--- src/rtl/dmem_bridge.sv ---
// Data-memory bridge: turns the core's M-stage load/store into one registered
// request/acknowledge transaction on an external memory bus, with an ack timeout.
module dmem_bridge #(
  parameter int              XLEN     = 32,
  parameter int              TIMEOUT  = 255,
  parameter int              CNT_W    = 8,
  parameter logic [XLEN-1:0] ERR_DATA = 32'hDEAD_BEEF
) (
  input  logic              clk,
  input  logic              reset,
  input  logic              mem_write,
  input  logic              mem_read,
  input  logic [XLEN-1:0]   addr,
  input  logic [XLEN-1:0]   wdata,
  input  logic [XLEN-1:0]   mask,
  output logic [XLEN-1:0]   read_data,
  output logic              stall_read,
  output logic              bus_req,
  output logic              bus_we,
  output logic [XLEN-1:0]   bus_addr,
  output logic [XLEN-1:0]   bus_wdata,
  output logic [XLEN/8-1:0] bus_wstrb,
  input  logic              bus_ack,
  input  logic [XLEN-1:0]   bus_rdata,
  output logic              bus_err
);

  typedef enum logic [1:0] {S_IDLE, S_BUSY, S_DONE} state_t;

  localparam logic [XLEN-1:0] ADDR_ALIGN = ~XLEN'(3);
  localparam logic [CNT_W-1:0] CNT_LIMIT = CNT_W'(TIMEOUT);

  state_t            r_state;
  logic [CNT_W-1:0]  r_cnt;
  logic              r_bus_req;
  logic              r_bus_we;
  logic [XLEN-1:0]   r_bus_addr;
  logic [XLEN-1:0]   r_bus_wdata;
  logic [XLEN/8-1:0] r_bus_wstrb;
  logic              r_bus_err;
  logic [XLEN-1:0]   r_read_data;

  logic              w_req;
  logic [XLEN/8-1:0] w_wstrb;

  assign w_req = mem_read | mem_write;

  // A byte lane is written if any bit of its mask byte is set.
  always_comb begin
    w_wstrb = '0;
    for (int i = 0; i < XLEN/8; i++) begin
      w_wstrb[i] = |mask[8*i +: 8];
    end
  end

  // NOTE: every register here uses non-blocking assignment so all state updates
  // see the pre-edge values; the reset branch clears everything asynchronously.
  always_ff @(posedge clk or posedge reset) begin
    if (reset) begin
      r_state     <= S_IDLE;
      r_cnt       <= '0;
      r_bus_req   <= 1'b0;
      r_bus_we    <= 1'b0;
      r_bus_addr  <= '0;
      r_bus_wdata <= '0;
      r_bus_wstrb <= '0;
      r_bus_err   <= 1'b0;
      r_read_data <= '0;
    end else begin
      r_bus_err <= 1'b0;
      case (r_state)
        S_IDLE: begin
          if (w_req) begin
            r_bus_req   <= 1'b1;
            r_bus_we    <= mem_write;
            r_bus_addr  <= addr & ADDR_ALIGN;
            r_bus_wdata <= wdata;
            r_bus_wstrb <= w_wstrb;
            r_cnt       <= '0;
            r_state     <= S_BUSY;
          end
        end
        S_BUSY: begin
          if (bus_ack) begin
            if (!r_bus_we) r_read_data <= bus_rdata;
            r_bus_req <= 1'b0;
            r_state   <= S_DONE;
          end else if (r_cnt == CNT_LIMIT) begin
            if (!r_bus_we) r_read_data <= ERR_DATA;
            r_bus_req <= 1'b0;
            r_bus_err <= 1'b1;
            r_state   <= S_DONE;
          end else begin
            r_cnt <= r_cnt + CNT_W'(1);
          end
        end
        // One dead cycle so the access still held in M is not re-issued.
        S_DONE:  r_state <= S_IDLE;
        default: r_state <= S_IDLE;
      endcase
    end
  end

  assign stall_read = ((r_state == S_IDLE) && w_req) || (r_state == S_BUSY);
  assign bus_req    = r_bus_req;
  assign bus_we     = r_bus_we;
  assign bus_addr   = r_bus_addr;
  assign bus_wdata  = r_bus_wdata;
  assign bus_wstrb  = r_bus_wstrb;
  assign bus_err    = r_bus_err;
  assign read_data  = r_read_data;

endmodule

--- config.mk ---
export PLATFORM = ihp-sg13g2
export DESIGN_NAME = dmem_bridge
export DESIGN_NICKNAME = d
export VERILOG_FILES = /design/src/rtl/dmem_bridge.sv
export SDC_FILE = /design/constraint.sdc
export NUM_CORES = 1
export LEC_CHECK = 0
export BUFFER_PORTS_ARGS = -buffer_cell sg13g2_buf_2
export CAP_MARGIN = 20
export CORE_MARGIN = 20
export CORE_UTILIZATION = 30
export CTS_BUF_LIST = sg13g2_buf_4 sg13g2_buf_8
export DETAILED_ROUTE_END_ITERATION = 12
export PLACE_DENSITY = 0.56
export SLEW_MARGIN = 20
export SYNTH_ARGS = -nofsm -noshare
export SYNTH_HDL_FRONTEND = slang
export SYNTH_SLANG_ARGS = --single-unit
--- constraint.sdc ---
create_clock -name clk -period 4.24 [get_ports clk]
set_input_delay 0 -clock clk [delete_from_list [all_inputs] [get_ports clk]]
set_output_delay 0 -clock clk [all_outputs]
set_load 0.01 [all_outputs]
==> results of run 1 <==
==> metrics by stage <==
stage	hold WS, ns	power, mW
finish	0.0390	3.91
detailed placement	0.167	3.35
global route	0.0171	4.12
global placement	0.163	3.33
floorplan	0.0956	2.79
CTS	0.0215	3.96
==> tightest hold or removal path, stage by stage <==
cell and delay, ns:
sg13g2_buf_2 0.05, sg13g2_nor4_1 0.03, sg13g2_a21oi_1 0.06, sg13g2_a21o_1 0.06
==> cells in the final DEF (no fill, tap or decap), drive strengths merged <==
cell         instances
nand2b               1
nor3                 4
nand3                3
inv                 65
a22oi               26
or3                  1
a21o                 5
o21ai               15
nor2b                1
and4                 1
dlygate4sd3         96
nand4                3
a21oi                9
and2                 5
buf                285
tielo                2
or2                  1
nor4                 9
nor2                 9
mux2                63
nand2               14
dfrbpq             111
==> flip-flops by register name, indices dropped and copies added (netlist names) <==
signal,count
read_data,32
r_cnt,8
bus_err,1
bus_wdata,32
bus_addr,30
bus_we,1
bus_req,1
bus_wstrb,4
r_state,2
==> cell type report <==
class / instances / area [um^2] / area share, %
Tie cell: 2 / 14.5 / 0.118
Sequential cell: 111 / 5440 / 44.2
Timing Repair Buffer: 364 / 3930 / 31.9
Clock inverter: 1 / 5.44 / 0.0442
Clock buffer: 17 / 401 / 3.26
Multi-Input combinational cell: 170 / 2170 / 17.6
Inverter: 64 / 348 / 2.83
==> power by group through the flow <==
| stage | clock network, mW | registers [mW] | logic (mW) |
|---|---|---|---|
| after floorplan | 0 | 2.32 | 0.471 |
| after global placement | 0 | 2.24 | 1.10 |
| final | 0.536 | 2.23 | 1.15 |
| after CTS | 0.557 | 2.24 | 1.17 |
| after detailed placement | 0 | 2.25 | 1.10 |
| after global routing | 0.586 | 2.27 | 1.26 |
==> repair_timing <==
action,4_1_cts,5_1_grt
hold buffers,96,0
resized for setup,0,0
endpoints found under the hold margin,95,0
==> worst max-delay path by stage <==
stage | to | start | cells after the start | slack, ns
after floorplan | bus_addr[10]$_DFFE_PP0P_ | reset | 1 | 2.13
after global placement | bus_wdata[14]$_DFFE_PP0P_ | r_state[0]$_DFFE_PP0P_ | 7 | 2.52
after detailed placement | bus_wdata[9]$_DFFE_PP0P_ | r_state[0]$_DFFE_PP0P_ | 7 | 2.51
after CTS | bus_wdata[9]$_DFFE_PP0P_ | mem_write | 9 | 2.49
after global routing | bus_wdata[15]$_DFFE_PP0P_ | r_state[0]$_DFFE_PP0P_ | 7 | 2.35
final | bus_wdata[11]$_DFFE_PP0P_ | mem_write | 9 | 2.52
==> per-layer routing <==
metal | global-route usage, % | share of wire, % | routed length (um) | vias to the layer above
Metal5 | 0 | 0 | 0 | -
Metal1 | - | - | - | 2043
Metal2 | 17.9 | 56 | 11900 | 1772
Metal3 | 10.3 | 42 | 8930 | 55
Metal4 | 0.0634 | 1.7 | 371 | 0
==> logic make-up after synthesis <==
kind of cell           after synthesis  share of synthesized area [%]
flip-flops                         111                           67.2
buffers and inverters               80                           5.94
multiplexers                        63                           14.1
AO/OA/AOI/OAI                       55                           6.96
AND/OR/NAND/NOR                     52                           5.74
other                                1                         0.0896
==> load_flow_metrics.sql, run 1 <==
INSERT INTO impl_metrics (metric_group, metric, value, unit) VALUES
('run_status', 'outcome', 'complete, but fails checks', ''),
('run_status', 'violations', 'fanout limit', ''),
('layout', 'finalNetCount', '863', ''),
('die', 'placeableCoreArea', '0.0260', 'mm^2'),
('timing', 'hold_viol', '0', ''),
('layout', 'post_route_cells_drive_above_1_share', '34.3', '%'),
('global_route', 'vias_in_the_first_global_route', '4325', ''),
('layout', 'area_growth_syn_to_layout', '52.0', '%'),
('min_path', 'holdPathStages', '4', ''),
('critical_path', 'data_arrival_at_the_endpoint_of_the_critical_path', '1.83', 'ns'),
('yosys', 'ys_seq_elements', '111', ''),
('critical_path', 'critical-path-top-cell-by-count', 'sg13g2_buf_1', ''),
('die', 'std_cell_rows', '42', ''),
('critical_path', 'critical_path_buf_inv_count', '6', ''),
('detailed_routing', 'dr.first_iter.drc_count', '130', ''),
('detailed_routing', 'vias', '3870', ''),
('power_and_ir_drop', 'p_sw_share', '23.5', '%'),
('die', 'io_pins', '237', ''),
('place', 'detailed_place.area', '0.0103', 'mm^2'),
('timing', 'grt_setup_unrepaired', 'no', ''),
('critical_path', 'reg2reg_slack', '2.54', 'ns'),
('yosys', 'synth_largest_area_cell', 'sg13g2_dfrbpq_1', ''),
('critical_path', 'r2r_cells', '7', ''),
('detailed_routing', 'antenna_left', '0', ''),
('timing', 'clock_skew', '0.00339', 'ns'),
('critical_path', 'cpPeakStageDelay', '0.36', 'ns'),
('power_and_ir_drop', 'worst_ir_drop_vdd', '0.00343', 'V'),
('critical_path', 'critPathTopFamily', 'buffers and inverters', ''),
('cts', 'later_pin_clock_latency_in_the_skew_report', '0.23', 'ns'),
('yosys', 'ys_warn_count', '1', ''),
('yosys', 'synthesis.instances', '362', ''),
('die', 'fp.dieW', '204', 'um'),
('timing', 'fmax', '582', 'MHz'),
('detailed_routing', 'drt_via_density', '5.31', ''),
('yosys', 'yosys-top-cells-area', 'sg13g2_dfrbpq_1 67%, sg13g2_mux2_1 14%, sg13g2_inv_1 4.3%', ''),
('yosys', 'count_of_unique_library_cells_instantiated_by_yosys', '24', ''),
('min_path', 'hold-path-endpoint', 'bus_wstrb[2]$_DFFE_PP0P_', ''),
('cts', 'ctsLongestPathBuffers', '2', ''),
('timing', 'worst_slew_pin_slew', '0.398', 'ns'),
('cts', 'tritoncts', 'done', ''),
('place', 'worst_setup_timing_slack_at_the_placement_stage', '2.51', 'ns'),
('yosys', 'synthFlopType', 'sg13g2_dfrbpq_1', ''),
('min_path', 'hp-class', 'input port to register', ''),
('yosys', 'synth_top_area_share', '67.2', '%'),
('critical_path', 'cp_data_required_time', '4.35', 'ns'),
('global_route', 'track_usage', '6.84', '%'),
('power_and_ir_drop', 'share_seq_of_total_power', '57.0', '%'),
('power_and_ir_drop', 'power.density', '318', 'mW/mm^2'),
('global_route', 'grt_start_max_net_pins', '17', ''),
('die', 'n_tap_cell', '0', ''),
('timing', 'max_slew_margin', '84.1', '%'),
('yosys', 'yosysSeqAreaShare', '67.2', '%'),
('cts', 'clkSlewWorstSetupHoldPaths', '0.03', 'ns'),
('timing', 'fanout_violations', '1', ''),
('critical_path', 'critPathSlowestCell', 'sg13g2_dlygate4sd3_1', ''),
('global_route', 'grt_overflow_total', '0', ''),
('power_and_ir_drop', 'part_of_the_total_power_dissipated_in_the_clock_network', '13.7', '%'),
('critical_path', 'critical_path.reg2reg.startpoint', 'r_state[0]$_DFFE_PP0P_', ''),
('yosys', 'synth.avg_cell_area', '22.4', 'um^2'),
('layout', 'num_antenna_cells', '0', ''),
('critical_path', 'critPathLaunchType', 'input port', ''),
('layout', 'fill_cell_instance_count_of_the_final_layout', '1465', ''),
('layout', 'fin_area', '0.0123', 'mm^2'),
('critical_path', 'critPathKind', 'input port to register', ''),
('cts', 'post-cts-setup-buffer-count', '0', ''),
('cts', 'cts_root_buffer', 'sg13g2_buf_8', ''),
('die', 'die_h', '204', 'um'),
('die', 'die_area', '0.0417', 'mm^2'),
('place', 'numPortBuffers', '232', ''),
('detailed_routing', 'drt_drc', '0', ''),
('critical_path', 'setup.worst_path.end_class', 'register', '');
Note: power is estimated with default switching activity, not from simulation.
==> run 2, diff against run 1 <==
--- a/config.mk
+++ b/config.mk
@@ -5,13 +5,14 @@
 export SDC_FILE = /design/constraint.sdc
 export NUM_CORES = 1
 export LEC_CHECK = 0
+export ABC_AREA = 1
 export BUFFER_PORTS_ARGS = -buffer_cell sg13g2_buf_2
 export CAP_MARGIN = 20
 export CORE_MARGIN = 20
 export CORE_UTILIZATION = 30
 export CTS_BUF_LIST = sg13g2_buf_4 sg13g2_buf_8
 export DETAILED_ROUTE_END_ITERATION = 12
-export PLACE_DENSITY = 0.56
+export PLACE_DENSITY = 0.55
 export SLEW_MARGIN = 20
 export SYNTH_ARGS = -nofsm -noshare
 export SYNTH_HDL_FRONTEND = slang
==> constraint.sdc (replaced) <==
create_clock -name clk -period 1.8 [get_ports clk]
set_input_delay 0 -clock clk [delete_from_list [all_inputs] [get_ports clk]]
set_output_delay 0 -clock clk [all_outputs]
set_load 0.01 [all_outputs]
==> run 2 against run 1 <==
Compared with the run above:
- the run still ends with fanout limit unresolved
- sequential cell count stayed put
- global-route usage is 0.19 points higher
- combinational power grew to 2.6 times the previous value
- critical endpoint is now read_data[18]$_DFFE_PP0P_
- highest routed layer unchanged
==> load_flow_metrics.sql, run 2 <==
INSERT INTO impl_metrics (metric_group, metric, value, unit) VALUES
('timing', 'hold_viol', '0', ''),
('layout', 'post_route_cells_drive_above_1_share', '33.2', '%'),
('detailed_routing', 'vias', '4268', ''),
('detailed_routing', 'antenna_left', '0', ''),
('yosys', 'synthFlopType', 'sg13g2_dfrbpq_1', ''),
('global_route', 'grt_first_pass_wirelength', '34700', 'um'),
('detailed_routing', 'drt_pre_antenna_iters', '4', ''),
('cts', 'cts_made_buffers', '17', ''),
('flow_run', 'max_cap_viol_count', '0', ''),
('die', 'effective_utilization_at_floorplan', '30.8', '%'),
('power_and_ir_drop', 'worst_ir_drop_vdd', '0.0198', 'V'),
('die', 'n_tap_cell', '0', ''),
('place', 'dpl.cell_count', '684', ''),
('layout', 'num_antenna_cells', '0', ''),
('yosys', 'commonest_cells_in_the_synthesized_netlist', '111 x sg13g2_dfrbpq_1, 82 x sg13g2_nand2_1, 63 x sg13g2_mux2_1', ''),
('yosys', 'synth_top_area_share', '62.7', '%'),
('detailed_routing', 'dr.first_iter.drc_count', '169', ''),
('critical_path', 'critical_path.max_fanout', '8', ''),
('cts', 'later_pin_clock_latency_in_the_skew_report', '0.24', 'ns'),
('critical_path', 'r2r_cells', '8', ''),
('yosys', 'yosysMostFrequentCell', 'sg13g2_dfrbpq_1', ''),
('timing', 'finalSetupTns', '0', 'ns'),
('cts', 'post-cts-setup-buffer-count', '0', ''),
('timing', 'fanout_violations', '1', ''),
('global_route', 'grt_overflow_total', '0', ''),
('cts', 'clkSlewWorstSetupHoldPaths', '0.03', 'ns'),
('layout', 'finalNetCount', '904', ''),
('timing', 'worst_slew_pin_slew', '0.275', 'ns'),
('layout', 'multi_input_gate_area_in_the_final_layout', '0.00283', 'mm^2'),
('timing', 'fmax', '604', 'MHz'),
('layout', 'area_growth_syn_to_layout', '44.0', '%'),
('critical_path', 'setup.worst_path.end_class', 'register', ''),
('critical_path', 'critPathKind', 'register to register', ''),
('detailed_routing', 'drt_via_density', '5.54', ''),
('detailed_routing', 'route.final.wire_length', '23100', 'um'),
('detailed_routing', 'wire_length_per_cell_after_detailed_routing', '30.0', 'um'),
('global_route', 'track_usage', '7.03', '%'),
('power_and_ir_drop', 'total_power', '9.61', 'mW'),
('critical_path', 'critPathLaunchType', 'register', ''),
('die', 'die_area', '0.0441', 'mm^2'),
('detailed_routing', 'drt_drc', '0', ''),
('die', 'fp.dieW', '210', 'um'),
('detailed_routing', 'routed-wl-metal4', '220', 'um'),
('die', 'placeableCoreArea', '0.0282', 'mm^2'),
('run_status', 'outcome', 'complete, but fails checks', ''),
('yosys', 'netlist_area', '0.00867', 'mm^2'),
('timing', 'final_period_minus_worst_setup_slack', '1.65', 'ns'),
('yosys', 'ys_seq_elements', '111', ''),
('yosys', 'yosys-top-cells-area', 'sg13g2_dfrbpq_1 63%, sg13g2_mux2_1 13%, sg13g2_nand2_1 6.9%', ''),
('cts', 'ctsLongestPathBuffers', '2', ''),
('yosys', 'synthesis.instances', '420', ''),
('layout', 'mostFrequentLayoutCells', '235 x sg13g2_buf_2, 111 x sg13g2_dfrbpq_1, 82 x sg13g2_nand2_1', ''),
('timing', 'grt_setup_unrepaired', 'no', ''),
('die', 'std_cell_rows', '44', ''),
('cts', 'cts_root_buffer', 'sg13g2_buf_8', ''),
('layout', 'post-route-util', '44.3', '%'),
('layout', 'number_of_cells_in_the_finished_layout_apart_from_fillers', '770', ''),
('global_route', 'antenna_found_initial', '0', ''),
('yosys', 'count_of_unique_library_cells_instantiated_by_yosys', '21', ''),
('timing', 'hold_ws', '0.0210', 'ns'),
('critical_path', 'cp_data_required_time', '1.91', 'ns'),
('die', 'io_pins', '237', ''),
('yosys', 'ys_warn_count', '1', ''),
('place', 'numPortBuffers', '232', ''),
('timing', 'timing.final.max_slew_violations', '0', ''),
('timing', 'clock_skew', '0.00607', 'ns'),
('power_and_ir_drop', 'cellLeakagePower', '1080', 'nW'),
('timing', 'layout_worst_path_cycle_share', '91.9', '%'),
('global_route', 'grt_start_max_net_pins', '17', ''),
('critical_path', 'data_arrival_at_the_endpoint_of_the_critical_path', '1.77', 'ns'),
('die', 'die_h', '210', 'um'),
('cts', 'tritoncts', 'done', ''),
('power_and_ir_drop', 'power.density', '770', 'mW/mm^2'),
('run_status', 'violations', 'fanout limit', ''),
('yosys', 'yosysSeqAreaShare', '62.7', '%'),
('cts', 'clock_sink_count', '111', ''),
('detailed_routing', 'metal2Wirelength', '12300', 'um'),
('yosys', 'synth_largest_area_cell', 'sg13g2_dfrbpq_1', ''),
('layout', 'layout.cells.most_common', 'sg13g2_buf_2', ''),
('cts', 'htree_levels', '4', ''),
('detailed_routing', 'dr_wl_metal3', '10600', 'um'),
('layout', 'register_area', '0.00544', 'mm^2'),
('timing', 'finish_stage_setup_viols', '0', ''),
('min_path', 'hp-class', 'input port to asynchronous set/reset pin', ''),
('timing', 'max_slew_margin', '89.0', '%'),
('layout', 'fill_cell_instance_count_of_the_final_layout', '1640', ''),
('critical_path', 'reg2reg_slack', '0.15', 'ns'),
('global_route', 'vias_in_the_first_global_route', '4621', ''),
('place', 'place_hpwl', '18000', 'um'),
('yosys', 'synth.avg_cell_area', '20.6', 'um^2'),
('place', 'place_congestion', '0.631', '');
[run 2: cell count changes in the layout (fill, tap and decap cells not counted), moves of 5 or more]
cell,previous run,this run
sg13g2_a22oi_1,26,0
sg13g2_inv_1,65,23
sg13g2_nand4_1,3,34
sg13g2_o21ai_1,15,2
sg13g2_nand2b_1,1,25
sg13g2_nand3_1,3,15
sg13g2_dlygate4sd3_1,96,68
sg13g2_buf_1,36,58
sg13g2_and2_1,5,0
sg13g2_nand2_1,13,82
[run 2: layout make-up]
cell class,instances,share of cell area (%)
clock buffers,17,3.21
clock inverters,1,0.0436
inverters,23,1.02
multi-input cells,255,22.7
flip-flops and latches,111,43.6
tie cells,2,0.116
repair buffers,361,29.3
[run 2: final timing paths]
check | to | from
hold reg to reg | read_data[24]$_DFFE_PP0P_ | read_data[24]$_DFFE_PP0P_
setup reg to reg | read_data[18]$_DFFE_PP0P_ | r_cnt[0]$_DFFE_PP0P_
hold / removal | r_state[1]$_DFFE_PP0P_ | reset
setup / recovery | read_data[18]$_DFFE_PP0P_ | r_cnt[0]$_DFFE_PP0P_
max in group asynchronous | read_data[0]$_DFFE_PP0P_ | reset
min in group clk | read_data[24]$_DFFE_PP0P_ | bus_rdata[24]
[run 2: cell families (layout without fill, tap and decap cells)]
group / after synthesis / in the layout / share of synthesized area, %
compound gates: 18 / 18 / 2.05
xor+xnor: 1 / 1 / 0.167
other cells: 1 / 2 / 0.0837
simple gates: 173 / 173 / 17.3
buf+inv: 53 / 402 / 4.50
mux: 63 / 63 / 13.2
flops: 111 / 111 / 62.7
[run 2: power breakdown]
part	internal, mW	total [mW]	switching (mW)
registers	4.92	5.30	0.389
logic	1.56	3.04	1.48
clock network	0.690	1.26	0.571
total	7.17	9.61	2.44
[run 2: worst max-delay path: stages (launching register included)]
cell and delay [ns]:
sg13g2_dfrbpq_1 0.22, sg13g2_nand3_1 0.20, sg13g2_nor3_2 0.17, sg13g2_nand4_1 0.28, sg13g2_nand2_2 0.07, sg13g2_buf_1 0.20
sg13g2_buf_1 0.21, sg13g2_nand4_1 0.12, sg13g2_nand2_1 0.06
[run 2: timing repair]
item	in CTS	in global routing
hold endpoints to repair	68	0
resized for setup	0	0
hold buffers	68	0
[run 2: routing by layer]
metal | share of wire (%) | global-route usage (%)
Metal2 | 53 | 17.4
Metal3 | 46 | 11.3
Metal5 | 0 | 0
Metal4 | 0.95 | 0.0401
[run 2: stage by stage]
step	worst slack [ns]	cell area, um^2
finish	0.145	12500
global route	0.00124	12500
CTS	0.133	12500
detailed placement	0.154	11000
global placement	0.251	11000
floorplan	0.566	8680
==> run 3, diff against run 2 <==
--- a/config.mk
+++ b/config.mk
@@ -8,11 +8,13 @@
 export ABC_AREA = 1
 export BUFFER_PORTS_ARGS = -buffer_cell sg13g2_buf_2
 export CAP_MARGIN = 20
+export CELL_PAD_IN_SITES_DETAIL_PLACEMENT = 2
+export CELL_PAD_IN_SITES_GLOBAL_PLACEMENT = 2
 export CORE_MARGIN = 20
 export CORE_UTILIZATION = 30
 export CTS_BUF_LIST = sg13g2_buf_4 sg13g2_buf_8
 export DETAILED_ROUTE_END_ITERATION = 12
-export PLACE_DENSITY = 0.55
+export PLACE_DENSITY = 0.79
 export SLEW_MARGIN = 20
 export SYNTH_ARGS = -nofsm -noshare
 export SYNTH_HDL_FRONTEND = slang
==> run 3 against run 2 <==
Compared with the run above:
- the flow still finishes with violations (fanout limit)
- clock power about the same
- power up 1.3%
- core utilization down 0.19 points
- non-clock buffer count fell by 4
- via count shrank 0.35%
- routed wire length increased by 12%
- die area is the same
- global-route usage rose by 0.79 points
- register-to-register slack improved by 0.04 ns
- sequential power is 0.8% higher
- sequential share of layout area is 0.18 points higher
- clock skew down 0.0034 ns
- critical path type unchanged
- critical endpoint is now read_data[26]$_DFFE_PP0P_
- largest cell class unchanged
- largest power group unchanged
==> load_flow_metrics.sql, run 3 (same netlist as run 2, synthesis figures left out) <==
INSERT INTO impl_metrics (metric_group, metric, value, unit) VALUES
('run_status', 'outcome', 'complete, but fails checks', ''),
('run_status', 'violations', 'fanout limit', ''),
('critical_path', 'critPathKind', 'register to register', ''),
('layout', 'mostFrequentLayoutCells', '238 x sg13g2_buf_2, 111 x sg13g2_dfrbpq_1, 82 x sg13g2_nand2_1', ''),
('cts', 'later_pin_clock_latency_in_the_skew_report', '0.23', 'ns'),
('timing', 'layout_worst_path_cycle_share', '89.8', '%'),
('timing', 'final_period_minus_worst_setup_slack', '1.62', 'ns'),
('critical_path', 'critical_path.max_fanout', '8', ''),
('layout', 'area_growth_syn_to_layout', '43.4', '%'),
('place', 'place_congestion', '0.621', ''),
('timing', 'max_slew_margin', '88.7', '%'),
('global_route', 'vias_in_the_first_global_route', '4796', ''),
('cts', 'tritoncts', 'done', ''),
('detailed_routing', 'route.final.wire_length', '26000', 'um'),
('global_route', 'grt_first_pass_wirelength', '38300', 'um'),
('detailed_routing', 'vias', '4253', ''),
('cts', 'htree_levels', '4', ''),
('timing', 'clock_skew', '0.00268', 'ns'),
('global_route', 'antenna_found_initial', '0', ''),
('layout', 'post-route-util', '44.1', '%'),
('flow_run', 'max_cap_viol_count', '0', ''),
('die', 'std_cell_rows', '44', ''),
('layout', 'finalNetCount', '900', ''),
('layout', 'multi_input_gate_area_in_the_final_layout', '0.00283', 'mm^2'),
('detailed_routing', 'antenna_left', '0', ''),
('layout', 'register_area', '0.00544', 'mm^2'),
('timing', 'hold_viol', '0', ''),
('die', 'n_tap_cell', '0', ''),
('detailed_routing', 'drt_via_density', '5.55', ''),
('cts', 'cts_root_buffer', 'sg13g2_buf_8', ''),
('timing', 'grt_setup_unrepaired', 'no', ''),
('layout', 'fill_cell_instance_count_of_the_final_layout', '1789', ''),
('detailed_routing', 'drt_pre_antenna_iters', '4', ''),
('global_route', 'grt_start_max_net_pins', '17', ''),
('layout', 'num_antenna_cells', '0', ''),
('timing', 'timing.final.max_slew_violations', '0', ''),
('die', 'effective_utilization_at_floorplan', '30.8', '%'),
('min_path', 'hp-class', 'input port to register', ''),
('detailed_routing', 'dr.first_iter.drc_count', '161', ''),
('die', 'die_h', '210', 'um'),
('timing', 'finalSetupTns', '0', 'ns'),
('cts', 'clkSlewWorstSetupHoldPaths', '0.03', 'ns'),
('power_and_ir_drop', 'power.density', '783', 'mW/mm^2'),
('cts', 'ctsLongestPathBuffers', '2', ''),
('die', 'placeableCoreArea', '0.0282', 'mm^2'),
('power_and_ir_drop', 'cellLeakagePower', '1060', 'nW'),
('die', 'io_pins', '237', ''),
('critical_path', 'critPathLaunchType', 'register', ''),
('layout', 'layout.cells.most_common', 'sg13g2_buf_2', ''),
('place', 'numPortBuffers', '232', ''),
('power_and_ir_drop', 'worst_ir_drop_vdd', '0.00715', 'V'),
('die', 'fp.dieW', '210', 'um'),
('timing', 'fanout_violations', '1', ''),
('place', 'place_hpwl', '19800', 'um'),
('timing', 'finish_stage_setup_viols', '0', ''),
('die', 'die_area', '0.0441', 'mm^2'),
('critical_path', 'cp_data_required_time', '1.92', 'ns'),
('cts', 'clock_sink_count', '111', ''),
('timing', 'fmax', '619', 'MHz'),
('global_route', 'track_usage', '7.82', '%'),
('cts', 'cts_made_buffers', '17', ''),
('critical_path', 'data_arrival_at_the_endpoint_of_the_critical_path', '1.73', 'ns'),
('timing', 'worst_slew_pin_slew', '0.283', 'ns'),
('global_route', 'grt_overflow_total', '0', ''),
('detailed_routing', 'drt_drc', '0', ''),
('critical_path', 'setup.worst_path.end_class', 'register', ''),
('layout', 'post_route_cells_drive_above_1_share', '33.9', '%'),
('detailed_routing', 'wire_length_per_cell_after_detailed_routing', '33.9', 'um');
[run 3: worst paths after layout]
kind,start,endpoint,slack [ns],cells after the start
worst min-delay path,bus_rdata[14],read_data[14]$_DFFE_PP0P_,0.02,5
min in group asynchronous,reset,read_data[24]$_DFFE_PP0P_,0.03,2
max in group asynchronous,reset,bus_wdata[29]$_DFFE_PP0P_,1.11,5
worst min register to register,read_data[28]$_DFFE_PP0P_,read_data[28]$_DFFE_PP0P_,0.29,2
worst max-delay path,r_cnt[0]$_DFFE_PP0P_,read_data[26]$_DFFE_PP0P_,0.18,9
worst max register to register,r_cnt[0]$_DFFE_PP0P_,read_data[26]$_DFFE_PP0P_,0.18,9
[run 3: area by class of cell]
| cell class | instances | area share [%] |
|---|---|---|
| multi-input cells | 255 | 22.8 |
| flip-flops and latches | 111 | 43.7 |
| clock buffers | 17 | 3.23 |
| tie cells | 2 | 0.117 |
| repair buffers | 357 | 29.0 |
| inverters | 23 | 1.02 |
| clock inverters | 1 | 0.0438 |
[run 3: metrics by stage]
| step | std cells | instance area, um^2 | power [mW] | hold WS (ns) | setup WS [ns] |
|---|---|---|---|---|---|
| 3_5_place_dp | 683 | 11000 | 8.39 | 0.196 | 0.102 |
| 6_report | 766 | 12400 | 9.74 | 0.0213 | 0.184 |
| 3_3_place_gp | 683 | 11000 | 8.25 | 0.194 | 0.278 |
| 2_1_floorplan | 421 | 8680 | 6.87 | 0.128 | 0.566 |
| 5_1_grt | 766 | 12400 | 10.2 | 0.0124 | 0.00809 |
| 4_1_cts | 765 | 12400 | 9.78 | 0.00646 | 0.0934 |
[run 3: per-layer routing]
metal | vias up | wire [um] | global-route usage [%]
Metal2 | 2027 | 14600 | 20.3
Metal4 | 0 | 152 | 0
Metal5 | - | 0 | 0
Metal1 | 2207 | - | -
Metal3 | 19 | 11200 | 11.9
[run 3: critical path: stages, from the launching register on]
cell	delay, ns
sg13g2_dfrbpq_1	0.22
sg13g2_nand3_1	0.19
sg13g2_nor3_2	0.17
sg13g2_nand4_1	0.22
sg13g2_nand2_2	0.14
sg13g2_nand3_1	0.16
sg13g2_buf_4	0.14
sg13g2_buf_1	0.14
sg13g2_nand2_1	0.06
sg13g2_nand2_1	0.05
[run 3: report_power, final]
part | switching (mW) | internal (mW)
clock network | 0.588 | 0.691
registers | 0.427 | 4.92
logic | 1.54 | 1.57
[run 3: repair_timing]
action,in CTS,in global routing
hold endpoints to repair,64,0
setup buffers,0,1
hold buffers,64,0
resized for setup,0,0
setup endpoints to repair,0,15
